==> config.mk <==
export PLATFORM = ihp-sg13g2
export DESIGN_NAME = factorial_unit
export DESIGN_NICKNAME = d
export VERILOG_FILES = /design/src/rtl/factorial_pkg.sv /design/src/rtl/factorial_mul.sv /design/src/rtl/factorial_unit.sv
export SDC_FILE = /design/constraint.sdc
export NUM_CORES = 1
export LEC_CHECK = 0
export BUFFER_PORTS_ARGS = -buffer_cell sg13g2_buf_4
export CAP_MARGIN = 10
export CORE_ASPECT_RATIO = 0.5
export CORE_MARGIN = 35
export CORE_UTILIZATION = 55
export DETAILED_ROUTE_END_ITERATION = 8
export PLACE_DENSITY_LB_ADDON = 0.05
export RECOVER_POWER = 50
export SLEW_MARGIN = 0
export SYNTH_ARGS = -nofsm -noshare
export SYNTH_HDL_FRONTEND = slang
export SYNTH_SLANG_ARGS = --single-unit
==> constraint.sdc <==
create_clock -name clk -period 3.5 [get_ports clk]
set_input_delay 0.35 -clock clk [delete_from_list [all_inputs] [get_ports clk]]
set_output_delay 0.35 -clock clk [all_outputs]
set_load 0.1 [all_outputs]
==> src/rtl/factorial_pkg.sv <==
// Shared types and constants for the factorial engine.
package factorial_pkg;

  localparam int N_W = 4;
  localparam int F_W = 16;

  localparam logic [15:0] ONE = 16'd1;

  typedef enum logic [1:0] {
    IDLE = 2'd0,
    CALC = 2'd1,
    DONE = 2'd2
  } state_t;

endpackage

==> src/rtl/factorial_mul.sv <==
// Combinational unsigned A_W x B_W shift-add multiplier; the product is
// truncated to A_W bits, so results wrap modulo 2^A_W.
module factorial_mul #(
  parameter int A_W = factorial_pkg::F_W,
  parameter int B_W = factorial_pkg::N_W
) (
  input  logic [A_W-1:0] a,
  input  logic [B_W-1:0] b,
  output logic [A_W-1:0] prod
);

  // Accumulate a shifted copy of a for every set bit of b.
  always_comb begin
    prod = '0;
    for (int i = 0; i < B_W; i++) begin
      if (b[i]) begin
        prod = prod + (a << i);
      end
    end
  end

endmodule

==> src/rtl/factorial_unit.sv <==
// Iterative factorial engine: one multiply per clock, level start/done
// handshake, registered result.
//
//   state | meaning
//   ------+-----------------------------------------------------------
//   IDLE  | waiting for start; fact holds the last result
//   CALC  | acc *= cnt, cnt -= 1 each edge; finishes when cnt == 2
//   DONE  | done high with result on fact until start drops
module factorial_unit
  import factorial_pkg::*;
#(
  parameter int N_W = factorial_pkg::N_W,
  parameter int F_W = factorial_pkg::F_W
) (
  input  logic           clk,
  input  logic           reset_n,   // active-high synchronous reset
  input  logic           start,
  input  logic [N_W-1:0] data1,
  output logic           done,
  output logic [F_W-1:0] fact
);

  state_t         state_q;
  state_t         state_nxt;
  logic [F_W-1:0] acc_q;
  logic [N_W-1:0] cnt_q;
  logic [F_W-1:0] prod;

  logic           small_op;
  logic           last_step;
  logic           load_op;
  logic           step;
  logic           fact_ld_one;
  logic           fact_ld_prod;
  logic           done_set;
  logic           done_clr;

  // 0! and 1! skip the multiply loop entirely.
  assign small_op  = (data1 <= N_W'(1));
  assign last_step = (cnt_q == N_W'(2));

  factorial_mul #(
    .A_W (F_W),
    .B_W (N_W)
  ) u_mul (
    .a    (acc_q),
    .b    (cnt_q),
    .prod (prod)
  );

  // State register.
  always_ff @(posedge clk) begin
    if (reset_n) begin
      state_q <= IDLE;
    end else begin
      state_q <= state_nxt;
    end
  end

  // Next-state logic.
  always_comb begin
    state_nxt = state_q;
    case (state_q)
      IDLE: begin
        if (start) begin
          state_nxt = small_op ? DONE : CALC;
        end
      end
      CALC: begin
        if (last_step) begin
          state_nxt = DONE;
        end
      end
      DONE: begin
        if (!start) begin
          state_nxt = IDLE;
        end
      end
      default: state_nxt = IDLE;
    endcase
  end

  // Datapath control decoded from the current state.
  always_comb begin
    load_op      = 1'b0;
    step         = 1'b0;
    fact_ld_one  = 1'b0;
    fact_ld_prod = 1'b0;
    done_set     = 1'b0;
    done_clr     = 1'b0;
    case (state_q)
      IDLE: begin
        if (start) begin
          load_op     = 1'b1;
          fact_ld_one = small_op;
          done_set    = small_op;
        end
      end
      CALC: begin
        step         = 1'b1;
        fact_ld_prod = last_step;
        done_set     = last_step;
      end
      DONE: begin
        done_clr = !start;
      end
      default: ;
    endcase
  end

  // Operand, accumulator and output registers.
  always_ff @(posedge clk) begin
    if (reset_n) begin
      acc_q <= F_W'(ONE);
      cnt_q <= '0;
      fact  <= '0;
      done  <= 1'b0;
    end else begin
      if (load_op) begin
        cnt_q <= data1;
        acc_q <= F_W'(ONE);
      end else if (step) begin
        cnt_q <= cnt_q - N_W'(1);
        acc_q <= prod;
      end
      if (fact_ld_one) begin
        fact <= F_W'(ONE);
      end else if (fact_ld_prod) begin
        fact <= prod;
      end
      if (done_set) begin
        done <= 1'b1;
      end else if (done_clr) begin
        done <= 1'b0;
      end
    end
  end

endmodule

Yosys cells after proc, flatten, opt, wreduce, memory -nomap -nowiden --
Index checks and enable logic that the tools add are counted.
Cells by class: $add $sub $neg 4, $lt $le $gt $ge 1, equal/unequal tests 6, mux-type cells 23, reduce and logical (&&, ||, !) cells 8
Operator list (count):
- 16-bit two-way mux | 4
- 16-bit adder | 3
- 1-bit two-way mux | 11
- 2-bit two-way mux | 4
- 4-bit two-way mux | 2
- 2-bit != test, second input constant | 3
- 2-bit one-hot mux with 3 select lines | 1
- 2-bit nonzero test | 3
- 4-bit by 2-bit equality test with 1-bit output, second input constant | 1
- 4-bit by 1-bit <= comparator with 1-bit output, second input constant | 1
- 2-bit OR reduction | 2
- 4-bit by 1-bit subtractor with 4-bit output, second input constant | 1
- 3-bit AND reduction | 1
- 2-bit by 1-bit equality test with 1-bit output, second input constant | 1
- 2-bit equality test, second input constant | 1
- 2-bit logical NOT | 1
- 1-bit one-hot mux with 2 select lines | 1
- 1-bit logical NOT | 1
Storage, ports and cells: flip-flop bits (word level) 39, input bits 7, output and inout port bits 17, logic and storage cells 48

Longest topological paths before layout --
Gate-level depths: netlist (run 1).
depth in word-level cells 9, depth in mapped cells 23, mapped depth without buffers 17

Cells and area by module --
A second synthesis (run 1) with hierarchy kept.
Second synthesis, totals: cells, all modules 834, area total of the unflattened synthesis 9592.0 µm²
By module, submodules not included:
- factorial_mul | times used 1, cells an instance 648, area an instance 6422.4 µm², sequential area each 0.0 µm²
- factorial_unit | times used 1, cells an instance 186, area an instance 3169.6 µm², sequential area each 1910.6 µm²

Worst setup path before layout (run 1) --
OpenSTA, ideal clock, no wires.
kind register to register, start point reg acc_q[2], end point reg acc_q[15], library setup time 0.131 ns, data arrival time 2.746 ns, required time 3.369 ns, path slack 0.623 ns, stages on the path, launching flop included 23, period minus slack after synthesis 2.877 ns, cell sequence dfrbpq_1 > buf_16 > buf_16 > nor2b_1 > a221oi_1 > a21oi_2 > nand3_1 > buf_1 > a221oi_1 > buf_2 > o21ai_1 > a221oi_1 > mux2_1 > xnor2_1 > or2_1 > and3_1 > o21ai_1 > nand4_1 > buf_8 > a221oi_1 > and4_1 > a21o_1 > nand4_1
Between the ends: longest elaborated chain between the ends 7
RTL lines:
- start: declaration | line factorial_unit.sv:25 | logic [F_W-1:0] acc_q;
- start signal: assignment | line factorial_unit.sv:114 | acc_q <= F_W'(ONE);
- start signal: assignment | line factorial_unit.sv:121 | acc_q <= F_W'(ONE);
- start signal: assignment | line factorial_unit.sv:124 | acc_q <= prod;
- 16-bit two-way mux | line factorial_mul.sv:16 | if (b[i]) begin
- 16-bit adder | line factorial_mul.sv:17 | prod = prod + (a << i);
- 16-bit two-way mux | line factorial_mul.sv:16
- 16-bit adder | line factorial_mul.sv:17
- 16-bit two-way mux | line factorial_mul.sv:16
- 16-bit adder | line factorial_mul.sv:17
- 16-bit two-way mux (*) | line factorial_mul.sv:16
Mark *: on every way between the ends. The rest lies on a longest branch, timed or not. A chain may end at the register's enable or synchronous reset.

Final worst setup path (run 1) --
start point reg acc_q[3], end point reg acc_q[15]
Same word-level chain as after synthesis.

==> flow_summary.json, run 1 <==
{
  "status": "completed",
  "worst_ep_arrival_time_ps": 3330,
  "fmax_ghz": 0.304,
  "synthesis.area_um2": 9280,
  "r2r_end": "acc_q[15]",
  "layout_setup_ws_ps": 211,
  "initial_core_util_pct": 58.2,
  "intPower_uw": 893,
  "synth.mux.area_fraction_pct": 2.82,
  "synth_warnings": 1,
  "ant_nets": 0,
  "cap_violations": 0,
  "metal3_usage_pct": 11.2,
  "n_fill_cell": 914,
  "timing.final.crit_share_pct": 94.0,
  "skew_ps": 2.96,
  "dpl.hpwl_um": 16800,
  "nets": 903,
  "worstSetupPathType": "reg -> reg",
  "ff2ff_path_depth": 24,
  "drive_above_1_share_pct": 7.82,
  "die_y_um": 162,
  "grt_overflow": 0,
  "drtIter0Drc": 329,
  "p_switching_uw": 303,
  "slew_headroom_pct": 82.2,
  "route.detailed.drc": 0,
  "yosysTopAreaCellShare_pct": 20.6,
  "stdcell_count": 895,
  "first_global_vias": 5452,
  "wl_um": 21100,
  "ys_seq_elements": 39,
  "ir_drop_v": 0.00141,
  "hold_path_depth": 2,
  "netlist_top_cells_area": "dfrbpq_1 21%, nor2_1 8.1%, nand2_1 7.7%, o21ai_1 6.8%, a21oi_1 6.3%",
  "min-delay-start": "fact[4]",
  "combPwrFrac_pct": 20.6,
  "power_density_nw_per_um2": 118,
  "synth_compound_area_share_pct": 22.0,
  "hold_viol": 0,
  "metal2_usage_pct": 14.6,
  "viasPerCell": 6.46,
  "critPathMaxFanout": 8,
  "r2r_slack_ps": 210,
  "root_buffer": "buf_8",
  "gp_congestion": 0.478,
  "clkSlewWorstSetupHoldPaths_ps": 30,
  "whs_ps": 296,
  "avgSynthCellArea_um2": 11.9,
  "cts_tree": "built",
  "insertion_delay_ps": 170,
  "clockPowerShare_pct": 25.8,
  "whs_endpoint": "fact[4]",
  "worstMarginPinSlew_ps": 447,
  "fp-row-count": 23,
  "synth_comb_area_leader": "simple AND/OR/NAND/NOR gates",
  "synth_cell_type_count": 38,
  "wire_per_inst_um": 23.6,
  "grt_pass1_wl_um": 32700,
  "cts_buffers": 9,
  "synth-simple-area-share_pct": 37.1,
  "cp-end-kind": "flip-flop",
  "synth-xor-area-share_pct": 6.41,
  "taps": 0,
  "core-area_um2": 15900,
  "netlist_instances": 783,
  "dieArea_um2": 41100,
  "dp_slack_ps": -123,
  "cp_data_required_time_ps": 3540,
  "die_w_um": 254,
  "drv_fanout": 0,
  "antenna_found_initial": 0,
  "use_metal4_pct": 0.0730,
  "start_kind": "flip-flop",
  "seq_power_share_pct": 53.6,
  "antennaDiodeCount": 0,
  "dp_cells": 855,
  "swShare_pct": 25.3,
  "cts.sinks": 39,
  "vias": 5784,
  "grt_max_degree": 9,
  "yosysTopAreaCell": "dfrbpq_1",
  "clockBufferDepth": 2,
  "r2r_start": "acc_q[3]",
  "hold_class": "reg -> reg",
  "p_leak_uw": 0.396,
  "fin_util_pct": 63.6,
  "slew_viol_final": 0,
  "grt.busiest_layer": "Metal2",
  "num_io_pins": 24,
  "cts_max_level": 3,
  "dr.pass1.iters": 5,
  "finalSetupViolations": 0,
  "ys_seq_area_share_pct": 20.6,
  "grt_usage_pct": 6.40,
  "syn2layout_area_growth_pct": 9.27,
  "power_uw": 1200,
  "io_buffers": 23,
  "min_period_ps": 3290
}
## cell usage in the layout (no fill, tap or decap), drive strengths merged
master / count
buf: 154
nor2: 103
nand2: 101
o21ai: 70
a21oi: 68
tiehi: 39
dfrbpq: 39
xnor2: 34
nand3: 29
nor3: 27
inv: 25
a221oi: 23
a21o: 22
and2: 21
nor4: 20
a22oi: 14
nand4: 14
nor2b: 14
nand2b: 13
nand3b: 11
or2: 10
and3: 9
and4: 9
xor2: 7
or3: 6
mux2: 6
mux4: 4
or4: 2
dlygate4sd2: 1
## cells in the mapped netlist
| cell | instances |
|---|---|
| nand2b_1 | 12 |
| nor2b_1 | 14 |
| or4_1 | 2 |
| buf_8 | 9 |
| mux4_1 | 4 |
| nor3_1 | 26 |
| nand2b_2 | 1 |
| a21oi_2 | 4 |
| or2_1 | 10 |
| inv_2 | 4 |
| and3_1 | 9 |
| tiehi | 1 |
| nor4_2 | 4 |
| nand2_2 | 3 |
| o21ai_1 | 70 |
| or3_1 | 6 |
| nor2_1 | 103 |
| nand3b_1 | 11 |
| nand4_1 | 14 |
| and4_1 | 9 |
| a221oi_1 | 23 |
| a21oi_1 | 64 |
| a22oi_1 | 14 |
| xnor2_1 | 34 |
| mux2_1 | 6 |
| buf_2 | 14 |
| dfrbpq_1 | 39 |
| buf_4 | 6 |
| a21o_1 | 22 |
| nand3_1 | 29 |
| buf_16 | 2 |
| nor4_1 | 16 |
| buf_1 | 51 |
| nand2_1 | 98 |
| and2_1 | 21 |
| inv_1 | 20 |
| nor3_2 | 1 |
| xor2_1 | 7 |
## power by group through the flow
stage               sequential [uW]  combinational (uW)  clock, uW
detailed placement              645                 239          0
CTS                             639                 239        312
floorplan                       647                 181          0
global placement                644                 237          0
global route                    642                 266        335
finish                          641                 246        309
## routing by layer
metal   vias to the layer above  wire length, um
Metal1                     2937                -
Metal2                     2650            10400
Metal3                      197             9920
Metal4                        0              824
Metal5                        -                0
## registers in the layout, summed over array words and instances (netlist names)
register  count
acc_q        16
fact         16
cnt_q         4
state_q       2
done          1
## kinds of logic after synthesis
kind of cell,after synthesis
buf+inv,106
simple gates,389
other cells,1
xor+xnor,41
compound gates,197
flops,39
mux,10
## how the worst max path moves through the flow
stage	start	endpoint	slack (ps)	cells past startpoint
4_1_cts	cnt_q[0]	acc_q[15]	20	21
2_1_floorplan	acc_q[2]	acc_q[15]	620	22
3_3_place_gp	acc_q[3]	acc_q[15]	-40	20
3_5_place_dp	acc_q[3]	acc_q[15]	-120	20
5_1_grt	acc_q[3]	acc_q[15]	-20	23
6_report	acc_q[3]	acc_q[15]	210	24
## cell type report
cell class	instances	area, um2	area share (%)
Sequential cell	39	1920	18.9
Clock buffer	9	212	2.09
Inverter	24	138	1.36
Tie cell	39	283	2.79
Timing Repair Buffer	146	1180	11.7
Multi-Input combinational cell	637	6400	63.1
Clock inverter	1	5.44	0.0537
## through the flow
step / setup TNS (ps) / area, um2
after global routing: -21.3 / 10100
after global placement: -41.4 / 9720
final: 0 / 10100
after detailed placement: -181 / 9720
after CTS: 0 / 9960
after floorplan: 0 / 9560
## timing repair
action                     4_1_cts  5_1_grt
pin swaps                        2       23
setup endpoints to repair        3        6
gates resized for setup          0       24
setup buffers                    3       28
hold buffers                     0        0
## worst max-delay path, cell delays in order (launching register included)
cell,delay (ps)
dfrbpq_2,230
buf_8,100
buf_2,100
and3_1,90
a221oi_1,250
or3_1,150
nand3_1,130
a21o_1,160
o21ai_1,90
buf_2,120
a221oi_1,70
buf_2,110
buf_1,80
o21ai_1,100
buf_2,120
mux4_1,140
nor4_2,190
and3_1,160
o21ai_1,60
nand4_1,80
buf_2,130
mux2_1,120
and4_1,170
a21o_1,110
nand4_1,100
Note: power is estimated with default switching activity, not from simulation.
==> run 2: changes to the inputs <==
==> constraint.sdc (replaced) <==
create_clock -name clk -period 4.2 [get_ports clk]
set_input_delay 0.42 -clock clk [delete_from_list [all_inputs] [get_ports clk]]
set_output_delay 0.42 -clock clk [all_outputs]
set_load 0.1 [all_outputs]
==> run 2 against run 1 <==
  * Hold slack got worse by 2.9 ps
  * Critical path depth fell by 2
  * Non-clock buffer count fell by 36
  * Fmax fell by 12%
  * Via count fell by 3.8%
  * Cell area fell by 4.0%
  * Die area did not move
  * Sequential power fell by 17%
  * Power fell by 18%
  * Sequential share of layout area rose by 0.71 points
  * Clock power fell by 17%
  * Sequential cell count did not move
==> flow_summary.json, run 2 (synthesis gave the netlist of run 1 again) <==
{
  "grt_usage_pct": 6.46,
  "worst_ep_arrival_time_ps": 3780,
  "dieArea_um2": 41100,
  "fmax_ghz": 0.267,
  "grt_overflow": 0,
  "hold_viol": 0,
  "regArea_um2": 1910,
  "metal3_usage_pct": 11.3,
  "antennaDiodeCount": 0,
  "num_io_pins": 24,
  "grt_pass1_wl_um": 33000,
  "skew_ps": 2.61,
  "start_kind": "flip-flop",
  "cp-end-kind": "flip-flop",
  "slew_headroom_pct": 82.6,
  "wl_um": 20700,
  "post_cts_resized": 0,
  "multi_input_area_um2": 6340,
  "critical-path-max-stage-delay_ps": 360,
  "fin_util_pct": 61.1,
  "ir_drop_v": 0.00127,
  "cts_tree": "built",
  "dpl-instance-area_um2": 9610,
  "drv_fanout": 0,
  "stdcell_count": 859,
  "top_regs": "acc_q (16), fact (16), cnt_q (4)",
  "fin_setup_tns_ps": 0,
  "taps": 0,
  "critPathMaxFanout": 8,
  "r2r_slack_ps": 460,
  "holdBufCountCts": 0,
  "slew_viol_final": 0,
  "worstSetupPathType": "reg -> reg",
  "postLayoutCellArea_um2": 9740,
  "drtIter0Drc": 526,
  "ant_nets": 0,
  "initial_core_util_pct": 58.2,
  "nets": 867,
  "crit_buf_inv": 5,
  "clkSlewWorstSetupHoldPaths_ps": 30,
  "timing.final.crit_share_pct": 89.1,
  "vias": 5564,
  "dp_cells": 846,
  "cap_violations": 0,
  "die_y_um": 162,
  "cts.sinks": 39,
  "hold_class": "reg -> reg",
  "path_delay_family": "simple AND/OR/NAND/NOR gates",
  "root_buffer": "buf_8",
  "cp_slowest_cell": "a221oi_1",
  "cts_buffers": 9,
  "gp_congestion": 0.485,
  "n_fill_cell": 940,
  "min_period_ps": 3740,
  "whs_ps": 294,
  "wire_per_inst_um": 24.1,
  "metal2_usage_pct": 14.9,
  "cp_data_required_time_ps": 4240,
  "drive_above_1_share_pct": 3.73,
  "grt_max_degree": 9,
  "clockBufferDepth": 2,
  "cts_max_level": 3,
  "power_density_nw_per_um2": 101,
  "io_buffers": 23,
  "rsz0062_at_grt": "false",
  "p_leak_uw": 0.417,
  "dpl.hpwl_um": 16800,
  "cpMostUsedCell": "buf_1",
  "antenna_found_initial": 0,
  "status": "completed",
  "dr.pass1.iters": 8,
  "fp-row-count": 23,
  "first_global_vias": 5397,
  "finalSetupViolations": 0,
  "viasPerCell": 6.48,
  "route.detailed.drc": 0,
  "layout_common_cells": "103 x nor2_1, 103 x buf_1, 98 x nand2_1",
  "worstMarginPinSlew_ps": 437,
  "use_metal4_pct": 0.0209,
  "grt.busiest_layer": "Metal2",
  "die_w_um": 254,
  "core-area_um2": 15900,
  "syn2layout_area_growth_pct": 4.91,
  "insertion_delay_ps": 170,
  "cp_cell_sequence": "buf_1 > buf_1 > a21oi_2 > nor3_1 > nand3b_1 > nand3_1 > a221oi_1 > o21ai_1 > buf_1 > o21ai_1 > nand4_1 > nand4_1 > buf_1 > nand3b_1 > and4_1 > nand3_1 > buf_1 > nand3_1 > a21o_1 > and4_1 > a21o_1 > nand4_1"
}
-- run 2: power breakdown --
group / internal [uW] / total (uW) / switching, uW
combinational: 61.3 / 198 / 136
sequential: 520 / 532 / 12.0
clock: 158 / 255 / 97.3
-- run 2: layout make-up --
class	instances	share of cell area, %
Sequential cell	39	19.6
Timing Repair Buffer	110	8.72
Clock inverter	1	0.0559
Clock buffer	9	2.18
Inverter	24	1.42
Multi-Input combinational cell	637	65.1
Tie cell	39	2.91
-- run 2: worst register-to-register path, delay by kind of cell (launching register included) --
family | cells | stage delay, ps
flops | 1 | 220
compound gates | 6 | 1000
simple gates | 11 | 1570
buf+inv | 5 | 830
-- run 2: final timing paths --
| kind | cells after the start | endpoint | from |
|---|---|---|---|
| setup reg to reg | 22 | acc_q[15] | acc_q[1] |
| setup / recovery | 22 | acc_q[15] | acc_q[1] |
| hold / removal | 2 | fact[4] | fact[4] |
| hold reg to reg | 2 | fact[4] | fact[4] |
-- run 2: stage by stage --
step / total power [uW] / setup slack (ps)
after floorplan: 690 / 1320
final: 985 / 456
after global placement: 730 / 530
after CTS: 989 / 335
after detailed placement: 731 / 357
after global routing: 1030 / 137
-- run 2: repair_timing --
item / in CTS / in global routing
setup buffers: 0 / 3
endpoints found under the setup margin: 0 / 1
endpoints found under the hold margin: 0 / 0
-- run 2: layer usage --
layer / up-vias / wire [um]
Metal4: 7 / 1090
Metal2: 2493 / 9760
Metal1: 2859 / -
Metal5: - / 28
Metal3: 205 / 9810
==> run 3: changes to the inputs <==
--- a/config.mk
+++ b/config.mk
@@ -9,7 +9,7 @@
 export CAP_MARGIN = 10
 export CORE_ASPECT_RATIO = 0.5
 export CORE_MARGIN = 35
-export CORE_UTILIZATION = 55
+export CORE_UTILIZATION = 45
 export DETAILED_ROUTE_END_ITERATION = 8
 export PLACE_DENSITY_LB_ADDON = 0.05
 export RECOVER_POWER = 50
==> run 3 against run 2 <==
  * Utilization is 12 points lower
  * Fmax is 0.44% lower
  * First-iteration DRC count is 39% lower
  * Clock skew is 1.2 ps higher
  * Sequential power hardly changed
  * Setup slack worse by 16 ps
  * Sequential share of layout area hardly changed
  * Hold slack better by 0.95 ps
  * Combinational power hardly changed
  * Sequential cell count stayed put
  * Critical path depth is 3 lower
  * Clock power hardly changed
  * Highest routed layer is now Metal4
==> flow_summary.json, run 3 (synthesis gave the netlist of run 1 again) <==
{
  "cts.sinks": 39,
  "fin_util_pct": 48.7,
  "cts_max_level": 3,
  "start_kind": "flip-flop",
  "drv_fanout": 0,
  "ir_drop_v": 0.00228,
  "fp-row-count": 26,
  "antenna_found_initial": 0,
  "nets": 865,
  "grt_max_degree": 9,
  "num_io_pins": 24,
  "die_y_um": 172,
  "cts_buffers": 9,
  "grt_overflow": 0,
  "taps": 0,
  "layout_setup_ws_ps": 440,
  "dr.pass1.iters": 4,
  "die_w_um": 273,
  "viasPerCell": 6.43,
  "first_global_vias": 5426,
  "drive_above_1_share_pct": 3.73,
  "r2r_slack_ps": 440,
  "cp-end-kind": "flip-flop",
  "wire_per_inst_um": 25.1,
  "gp_congestion": 0.483,
  "worstSetupPathType": "reg -> reg",
  "cap_violations": 0,
  "antennaDiodeCount": 0,
  "wl_um": 21500,
  "core-area_um2": 20000,
  "holdBufCountCts": 0,
  "grt_pass1_wl_um": 33800,
  "cts_tree": "built",
  "finalSetupViolations": 0,
  "ff2ff_path_depth": 19,
  "power_density_nw_per_um2": 101,
  "drtIter0Drc": 320,
  "r2r_start": "acc_q[2]",
  "crit_path_start": "acc_q[2]",
  "skew_ps": 3.80,
  "critPathMaxFanout": 8,
  "timing.final.crit_share_pct": 89.5,
  "status": "completed",
  "rsz0062_at_grt": "false",
  "ant_nets": 0,
  "grt_usage_pct": 5.96,
  "fin_setup_tns_ps": 0,
  "dp_slack_ps": 282,
  "fmax_ghz": 0.266,
  "syn2layout_area_growth_pct": 4.75,
  "route.detailed.drc": 0,
  "dpl.hpwl_um": 17300,
  "slew_headroom_pct": 81.9,
  "layout_common_cells": "103 x nor2_1, 101 x buf_1, 98 x nand2_1",
  "final_common_cell": "nor2_1",
  "p_leak_uw": 0.660,
  "worstMarginPinSlew_ps": 455,
  "hold_path_depth": 2,
  "dieArea_um2": 46800,
  "initial_core_util_pct": 46.5,
  "top_regs": "acc_q (16), fact (16), cnt_q (4)",
  "io_buffers": 23,
  "worst_ep_arrival_time_ps": 3800,
  "clockBufferDepth": 2,
  "hold_class": "reg -> reg",
  "min_period_ps": 3760,
  "min-delay-start": "fact[4]",
  "insertion_delay_ps": 170,
  "vias": 5512,
  "slew_viol_final": 0,
  "clkSlewWorstSetupHoldPaths_ps": 30,
  "root_buffer": "buf_8",
  "hold_viol": 0,
  "cp_data_required_time_ps": 4240
}
run 3: cell count changes in the layout (fill, tap and decap cells not counted), sizes merged:
cell / change
buf: -2
run 3: final cells by class:
type	instances	area [um2]
flip-flops and latches	39	1910
fillers	1279	10200
multi-input cells	637	6340
repair buffers	108	835
inverters	24	138
clock inverters	1	5.44
tie cells	39	283
clock buffers	9	212
run 3: where the power goes:
part,switching [uW],internal (uW)
logic,136,60.9
registers,12.1,520
clock network,95.9,158
total,244,739
run 3: layer usage:
metal | wire [um] | GRT usage [%] | vias up | share of wire, %
Metal4 | 456 | 0 | 0 | 2.1
Metal1 | - | - | 2855 | -
Metal2 | 10300 | 13.1 | 2551 | 48
Metal3 | 10800 | 10.9 | 106 | 50
Metal5 | 0 | 0 | - | 0
run 3: path summary, 6_finish.rpt:
kind / endpoint
worst max-delay path: acc_q[15]
worst min-delay path: fact[4]
worst max register to register: acc_q[15]
worst min register to register: fact[4]
run 3: what timing repair did:
| item | 4_1_cts | 5_1_grt |
|---|---|---|
| setup buffers | 0 | 3 |
| resized for setup | 0 | 0 |
| endpoints found under the setup margin | 0 | 2 |
run 3: metrics by stage:
step                area (um2)  hold WS (ps)  std cells  power, uW
floorplan                 9560           299        821        690
global placement          9600           293        844        734
detailed placement        9600           297        844        734
CTS                       9820           306        854        990
global route              9720           321        857       1020
finish                    9720           294        857        984
run 3: critical path, stage by stage, from the launching register on:
cell,delay [ps]
dfrbpq_1,230
buf_1,190
a21o_1,170
a221oi_1,360
or3_1,200
nand3_1,160
a21o_1,160
o21ai_1,240
o21ai_1,160
nand4_1,80
nand4_1,390
buf_1,180
mux4_1,200
nand3_1,250
buf_1,160
nand2_1,50
mux2_1,90
and4_1,170
a21o_1,110
nand4_1,90
